[src/rtl/bcd_down_counter.sv]
// rtl/bcd_down_counter.sv - multi-digit BCD countdown counter with preset load and terminal-count pulse
//
// Purpose: decimal countdown (borrow ripple across DIGITS BCD digits) stepped
// by qualified ticks while in RUN. States IDLE, RUN, EXPIRED.
// Optional feature macro: BCD_DOWN_COUNTER_AUTORELOAD_EN
//   defined   - terminal decrement reloads the preset and keeps running
//   undefined - terminal decrement stops at 0 in EXPIRED
//
// Ports:
//   clk      in   clock, rising edge
//   rst      in   asynchronous active-high reset
//   load     in   synchronous preset strobe (captures din)
//   din      in   BCD preset, digit 0 in [3:0]
//   start    in   begin/resume counting (needs nonzero count)
//   stop     in   pause counting, hold count
//   tick     in   count-enable strobe, honoured only in RUN
//   dout     out  current count, always valid BCD
//   running  out  state is RUN
//   expired  out  state is EXPIRED
//   done     out  one-cycle pulse on the terminal decrement
//   load_err out  one-cycle pulse when a loaded digit was saturated to 9

module bcd_down_counter #(
    parameter int DIGITS = 4
) (
    input  logic                  clk,
    input  logic                  rst,
    input  logic                  load,
    input  logic [4*DIGITS-1:0]   din,
    input  logic                  start,
    input  logic                  stop,
    input  logic                  tick,
    output logic [4*DIGITS-1:0]   dout,
    output logic                  running,
    output logic                  expired,
    output logic                  done,
    output logic                  load_err
);

    localparam int W = 4 * DIGITS;

    typedef enum logic [1:0] {
        IDLE    = 2'd0,
        RUN     = 2'd1,
        EXPIRED = 2'd2
    } state_t;

    state_t         state_q;
    logic [W-1:0]   dout_q;
    logic           done_q;
    logic           load_err_q;
`ifdef BCD_DOWN_COUNTER_AUTORELOAD_EN
    logic [W-1:0]   reload_q;
`endif

    logic [W-1:0]   sat_d;
    logic           sat_any_d;
    logic [W-1:0]   dec_d;
    logic           is_one_d;
    logic           is_zero_d;

    // Saturate each preset digit to 9 and flag if any digit was out of range.
    always_comb begin
        sat_d     = '0;
        sat_any_d = 1'b0;
        for (int i = 0; i < DIGITS; i++) begin
            if (din[4*i +: 4] > 4'd9) begin
                sat_d[4*i +: 4] = 4'd9;
                sat_any_d       = 1'b1;
            end else begin
                sat_d[4*i +: 4] = din[4*i +: 4];
            end
        end
    end

    // BCD decrement: a zero digit wraps to 9 and keeps the borrow moving up;
    // the first nonzero digit absorbs it.
    always_comb begin
        logic borrow;
        dec_d  = dout_q;
        borrow = 1'b1;
        for (int i = 0; i < DIGITS; i++) begin
            if (borrow) begin
                if (dout_q[4*i +: 4] == 4'd0) begin
                    dec_d[4*i +: 4] = 4'd9;
                end else begin
                    dec_d[4*i +: 4] = dout_q[4*i +: 4] - 4'd1;
                    borrow          = 1'b0;
                end
            end
        end
    end

    assign is_one_d  = (dout_q == W'(1));
    assign is_zero_d = (dout_q == '0);

    always_ff @(posedge clk or posedge rst) begin
        if (rst) begin
            state_q    <= IDLE;
            dout_q     <= '0;
            done_q     <= 1'b0;
            load_err_q <= 1'b0;
`ifdef BCD_DOWN_COUNTER_AUTORELOAD_EN
            reload_q   <= '0;
`endif
        end else begin
            done_q     <= 1'b0;
            load_err_q <= 1'b0;
            if (load) begin
                dout_q     <= sat_d;
                state_q    <= IDLE;
                load_err_q <= sat_any_d;
`ifdef BCD_DOWN_COUNTER_AUTORELOAD_EN
                reload_q   <= sat_d;
`endif
            end else begin
                case (state_q)
                    IDLE: begin
                        // stop outranks start; a zero count cannot be started
                        if (!stop && start && !is_zero_d) begin
                            state_q <= RUN;
                        end
                    end
                    RUN: begin
                        if (stop) begin
                            state_q <= IDLE;
                        end else if (tick) begin
                            if (is_one_d) begin
                                done_q  <= 1'b1;
`ifdef BCD_DOWN_COUNTER_AUTORELOAD_EN
                                dout_q  <= reload_q;
`else
                                dout_q  <= '0;
                                state_q <= EXPIRED;
`endif
                            end else begin
                                dout_q <= dec_d;
                            end
                        end
                    end
                    EXPIRED: begin
                        // held at 0 until load or rst
                    end
                    default: begin
                        state_q <= IDLE;
                    end
                endcase
            end
        end
    end

    assign dout     = dout_q;
    assign done     = done_q;
    assign load_err = load_err_q;
    assign running  = (state_q == RUN);
    assign expired  = (state_q == EXPIRED);

endmodule
[config.mk]
export PLATFORM = ihp-sg13g2
export DESIGN_NAME = bcd_down_counter
export DESIGN_NICKNAME = d
export VERILOG_FILES = /design/src/rtl/bcd_down_counter.sv
export SDC_FILE = /design/constraint.sdc
export NUM_CORES = 1
export LEC_CHECK = 0
export BUFFER_PORTS_ARGS = -buffer_cell sg13g2_buf_2
export CORE_UTILIZATION = 43
export DETAILED_ROUTE_END_ITERATION = 8
export PLACE_DENSITY_LB_ADDON = 0.08
export SKIP_CTS_REPAIR_TIMING = 1
export SYNTH_ARGS = -nofsm -noshare
export SYNTH_HDL_FRONTEND = slang
export SYNTH_SLANG_ARGS = --single-unit
[constraint.sdc]
create_clock -name clk -period 1.75 [get_ports clk]
set_clock_uncertainty 0.1 [all_clocks]
set_input_delay 0.35 -clock clk [delete_from_list [all_inputs] [get_ports clk]]
set_output_delay 0.35 -clock clk [all_outputs]
set_load 0.02 [all_outputs]
==> impl_metrics.toml, run 1 <==
[run_status]
status = "completed"

[clock_tree]
cts_buffers = 5
insertion_delay_ns = 0.19
htree_levels = 2
cts.sinks = 20
cts_tree = "built"
path_clk_slew_ns = 0.04
cts-root-buf = "buf_4"
cts_buffer_depth = 2

[floorplanning]
rows = 19
initial_utilization_pct = 44.89
die_h_um = 109.7
dieArea_um2 = 12030
ios = 42
die_width_um = 109.7
core_um2 = 5343
tapcell.inserted = 0

[timing]
slew_headroom_pct = 88.11
setup_viol = 0
min_period_ns = 1.549
slew_violations = 0
hold_violations = 0
fin_setup_tns_ns = 0
max_freq_mhz = 645.4
rsz0062_at_grt = "no"
drv_fanout = 0
tightest_slew_ns = 0.2981
timing.final.crit_share_pct = 88.54

[critical_path]
cp_cell_sequence = "nor4_2, nand4_1, nor4_1, mux2_1, a21oi_1"
cp_slowest_stage_delay_ns = 0.30
crit_slowest_cell = "nor4_2"
critPathRequiredTime_ns = 1.72
crit_type = "reg2reg"
start_kind = "flip-flop"
reg2reg_slack_ns = 0.20
end_kind = "flip-flop"
arrival_ns = 1.52
critical_path.max_fanout = 6

[power]
clkPwrFrac_pct = 19.7
p_int_uw = 830.1
p_leak_uw = 0.1651
p_sw_share_pct = 21.06
vdd.ir_drop.worst_v = 0.002186
p_sw_uw = 221.5
power_density_nw_per_um2 = 371.6
combPwrFrac_pct = 15.7
seqPwrFrac_pct = 64.6

[finish]
diodes = 0
finalInstanceArea_um2 = 2830
syn2layout_area_growth_pct = 18.00
drive_gt1_share_pct = 25.74
fin_nets = 226

[synth]
synth_comb_area_leader = "simple AND/OR/NAND/NOR gates"
synth_cells = 155
syn_area_um2 = 2399
synth_nets = 177
yosysWarnings = 1
synth_cell_types = 27
synth_area_leaders = "dfrbpq_1 41%, mux2_1 9.1%, o21ai_1 4.9%"
synth-compound-area-share_pct = 12.33
synth_xor_area_share_pct = 1.210
synthMuxAreaShare_pct = 9.077
synth_ff_type = "dfrbpq_1"
netlist_top_cells_count = "20 x dfrbpq_1, 15 x nand2_1, 13 x o21ai_1"
ys_ff_latch = 20
yosys.area_share.simple_pct = 32.75
synth.top_cell.area_share_pct = 40.85
synth_seq_area_share_pct = 40.85
syn_avg_cell_area_um2 = 15.48
synth_top_area_cell = "dfrbpq_1"
synth.most_common_cell = "dfrbpq_1"

[placement]
port_buffers = 41
place_area_um2 = 2758
finalWeightedCongestion = 0.4838
hpwl_um = 4159

[drt]
wl_um = 5099
drt_iter0_drc = 86
metal4RoutedLength_um = 61
antenna_left = 0
drc_errors = 0
avgRoutedWirePerCell_um = 25.24
dr_wl_metal3_um = 2200
num_vias = 1232
drt-pass1-iter-count = 4
vias_per_cell = 6.099
drt-metal2-wl_um = 2837
top_layer_used = "Metal4"

[flow_run]
maxCapViolCount = 0

[hold_path]
hp-class = "in2reg"

[global_routing]
grt_pass1_vias = 1313
grt-ovfl-total = 0
grt_max_degree = 9
grtUsageTotal_pct = 6.248
antenna_found_initial = 0
grt_pass1_wl_um = 8330
-- sequential cells by signal, summed over array words and instances (netlist names) --
name,flops
state_q,2
done,1
dout,16
load_err,1
-- cells in the final DEF (no fill, tap or decap), types with 7 or more instances in the layout --
cell      synthesis  routed
nand2_1          15      15
a21oi_1          10      10
buf_1             3       7
nor2b_1           9       9
mux2_1           12      12
dfrbpq_1         20      20
o21ai_1          13      13
nor2_1           11      11
buf_2             2      41
-- cell type report --
class	count	area (um^2)
fillers	334	2513
multi-input cells	124	1328
flip-flops and latches	20	979.8
repair buffers	48	422.8
clock buffers	5	72.58
inverters	5	27.22
-- power groups by stage --
stage | clock network [uW] | logic (uW) | registers, uW
2_1_floorplan | 0 | 87.5 | 699
3_3_place_gp | 0 | 166 | 685
3_5_place_dp | 0 | 167 | 686
4_1_cts | 212 | 168 | 680
5_1_grt | 226 | 183 | 684
6_report | 207 | 165 | 679
-- critical path: cells and delay by family, from the launching register on --
family,cells,cell delay [ns]
simple gates,3,0.82
mux,1,0.21
flops,1,0.23
compound gates,1,0.07
-- metal layers --
metal | vias up | global-route usage, %
Metal1 | 668 | -
Metal2 | 548 | 16.87
Metal3 | 16 | 9.150
Metal4 | 0 | 0
Metal5 | - | 0
-- cells by family after synthesis --
kind of cell              after synthesis
and+or+nand+nor                        80
AOI/OAI and AO/OA                      30
DFF                                    20
muxes                                  12
buffers and inverters                  11
xor gates and xnor gates                2
-- through the flow --
stage                     utilization, %  power, uW  std cells  hold slack, ns  setup WS [ns]
after global routing               52.97       1093        202          0.2393        0.08313
after detailed placement           51.61      853.0        197          0.2334         0.2429
after CTS                          52.97       1059        202          0.2331         0.2162
final                              52.97       1052        202          0.2395         0.2006
after floorplan                        -      786.1        155          0.1974         0.3695
after global placement             51.61      850.6        197          0.2198         0.2718
-- path summary, 6_finish.rpt --
kind                            start         end  depth (start not counted)
setup / recovery              dout[4]    dout[15]                          5
hold / removal                 din[3]     dout[3]                          3
setup reg to reg              dout[4]    dout[15]                          5
hold reg to reg            state_q[0]  state_q[0]                          2
max in group asynchronous         rst  state_q[0]                          3
min in group asynchronous         rst    dout[13]                          2
Power figures use the tool's default switching activity.
==> run 2, diff against run 1 <==
--- a/config.mk
+++ b/config.mk
@@ -6,6 +6,7 @@
 export NUM_CORES = 1
 export LEC_CHECK = 0
 export BUFFER_PORTS_ARGS = -buffer_cell sg13g2_buf_2
+export CORE_ASPECT_RATIO = 1.2
 export CORE_UTILIZATION = 43
 export DETAILED_ROUTE_END_ITERATION = 8
 export PLACE_DENSITY_LB_ADDON = 0.08
==> run 2 against run 1 <==
Core utilization fell by 0.29 points. Critical path type unchanged. Flip-flop and latch count did not move. Final area did not move. Via count rose by 2.6%. Critical endpoint unchanged. Non-clock buffer count did not move. Global-route usage rose by 0.24 points. Clock-buffer cell count did not move. Power barely moved. Combinational power barely moved. Worst hold slack got worse by 0.00077 ns. Fmax fell by 1.0%.
==> impl_metrics.toml, run 2 (synthesis results as in run 1) <==
[floorplanning]
initial_utilization_pct = 44.65
rows = 21
die_width_um = 103.2
core_um2 = 5372
die_h_um = 116.8
tapcell.inserted = 0
dieArea_um2 = 12050
ios = 42

[drt]
antenna_left = 0
wl_um = 5263
num_vias = 1264
vias_per_cell = 6.257
drt_iter0_drc = 129
drt-pass1-iter-count = 4
drc_errors = 0
avgRoutedWirePerCell_um = 26.05

[timing]
slew_violations = 0
hold_violations = 0
rsz0062_at_grt = "no"
setup_viol = 0
slew_headroom_pct = 87.78
fin_setup_tns_ns = 0
max_freq_mhz = 638.7
timing.final.crit_share_pct = 89.47
tightest_slew_ns = 0.3064
min_period_ns = 1.566
layout_setup_ws_ns = 0.1843
drv_fanout = 0
whs_ns = 0.2387

[global_routing]
grt_pass1_vias = 1304
grt_pass1_wl_um = 8539
grt-ovfl-total = 0
antenna_found_initial = 0
grt_max_degree = 9
grtUsageTotal_pct = 6.492

[finish]
syn2layout_area_growth_pct = 18.00
largest_register_ffs = 16
fin_nets = 226
most-common-layout-cells = "41 x buf_2, 20 x dfrbpq_1, 15 x nand2_1"
final_common_cell = "buf_2"
drive_gt1_share_pct = 25.74
finalInstanceArea_um2 = 2830
diodes = 0
utilization_pct = 52.68

[critical_path]
crit_type = "reg2reg"
rr_startpoint = "dout[7]"
critPathLaunch = "dout[7]"
start_kind = "flip-flop"
arrival_ns = 1.53
critPathRequiredTime_ns = 1.72
critical_path.max_fanout = 6
end_kind = "flip-flop"

[hold_path]
hp-class = "in2reg"
min_from = "din[3]"

[placement]
finalWeightedCongestion = 0.4840
place_area_um2 = 2758
hpwl_um = 4237
dp_slack_ns = 0.1973
port_buffers = 41

[clock_tree]
cts-root-buf = "buf_4"
path_clk_slew_ns = 0.04
cts_buffer_depth = 2
cts_tree = "built"
insertion_delay_ns = 0.19
cts.sinks = 20
cts_buffers = 5
htree_levels = 2

[run_status]
status = "completed"

[power]
power_density_nw_per_um2 = 371.9
p_leak_uw = 0.1659
vdd.ir_drop.worst_v = 0.002993

[flow_run]
maxCapViolCount = 0
-- run 2: final cells by class --
cell class / instances / area [um^2]
Multi-Input combinational cell: 124 / 1328
Timing Repair Buffer: 48 / 422.8
Sequential cell: 20 / 979.8
Clock buffer: 5 / 72.58
Fill cell: 343 / 2542
Inverter: 5 / 27.22
-- run 2: path summary, 6_finish.rpt --
| kind | depth (start not counted) | slack [ns] | to |
|---|---|---|---|
| min in group asynchronous | 2 | 0.37 | dout[4] |
| setup reg to reg | 5 | 0.18 | dout[15] |
| hold / removal | 3 | 0.24 | dout[3] |
| setup / recovery | 5 | 0.18 | dout[15] |
| max in group asynchronous | 3 | 0.87 | dout[2] |
| hold reg to reg | 2 | 0.25 | state_q[0] |
-- run 2: per-layer routing --
| metal | vias to the layer above | wire length, um | GRT usage, % |
|---|---|---|---|
| Metal5 | - | 0 | 0 |
| Metal1 | 668 | - | - |
| Metal4 | 0 | 123 | 0 |
| Metal3 | 29 | 2145 | 9.287 |
| Metal2 | 567 | 2994 | 17.80 |
-- run 2: power breakdown --
group / switching, uW / internal, uW
clock network: 101 / 105
registers: 29.6 / 649
logic: 91.2 / 75.8
-- run 2: critical path: stages, from the launching register on --
cell and delay [ns]:
dfrbpq_1 0.24, nor4_2 0.28, nand4_1 0.30, nor4_1 0.24
mux2_1 0.22, a21oi_1 0.07
-- run 2: through the flow --
| stage | instances | total power, uW |
|---|---|---|
| detailed placement | 197 | 854.1 |
| global placement | 197 | 851.0 |
| CTS | 202 | 1061 |
| floorplan | 155 | 786.1 |
| global route | 202 | 1103 |
| finish | 202 | 1053 |
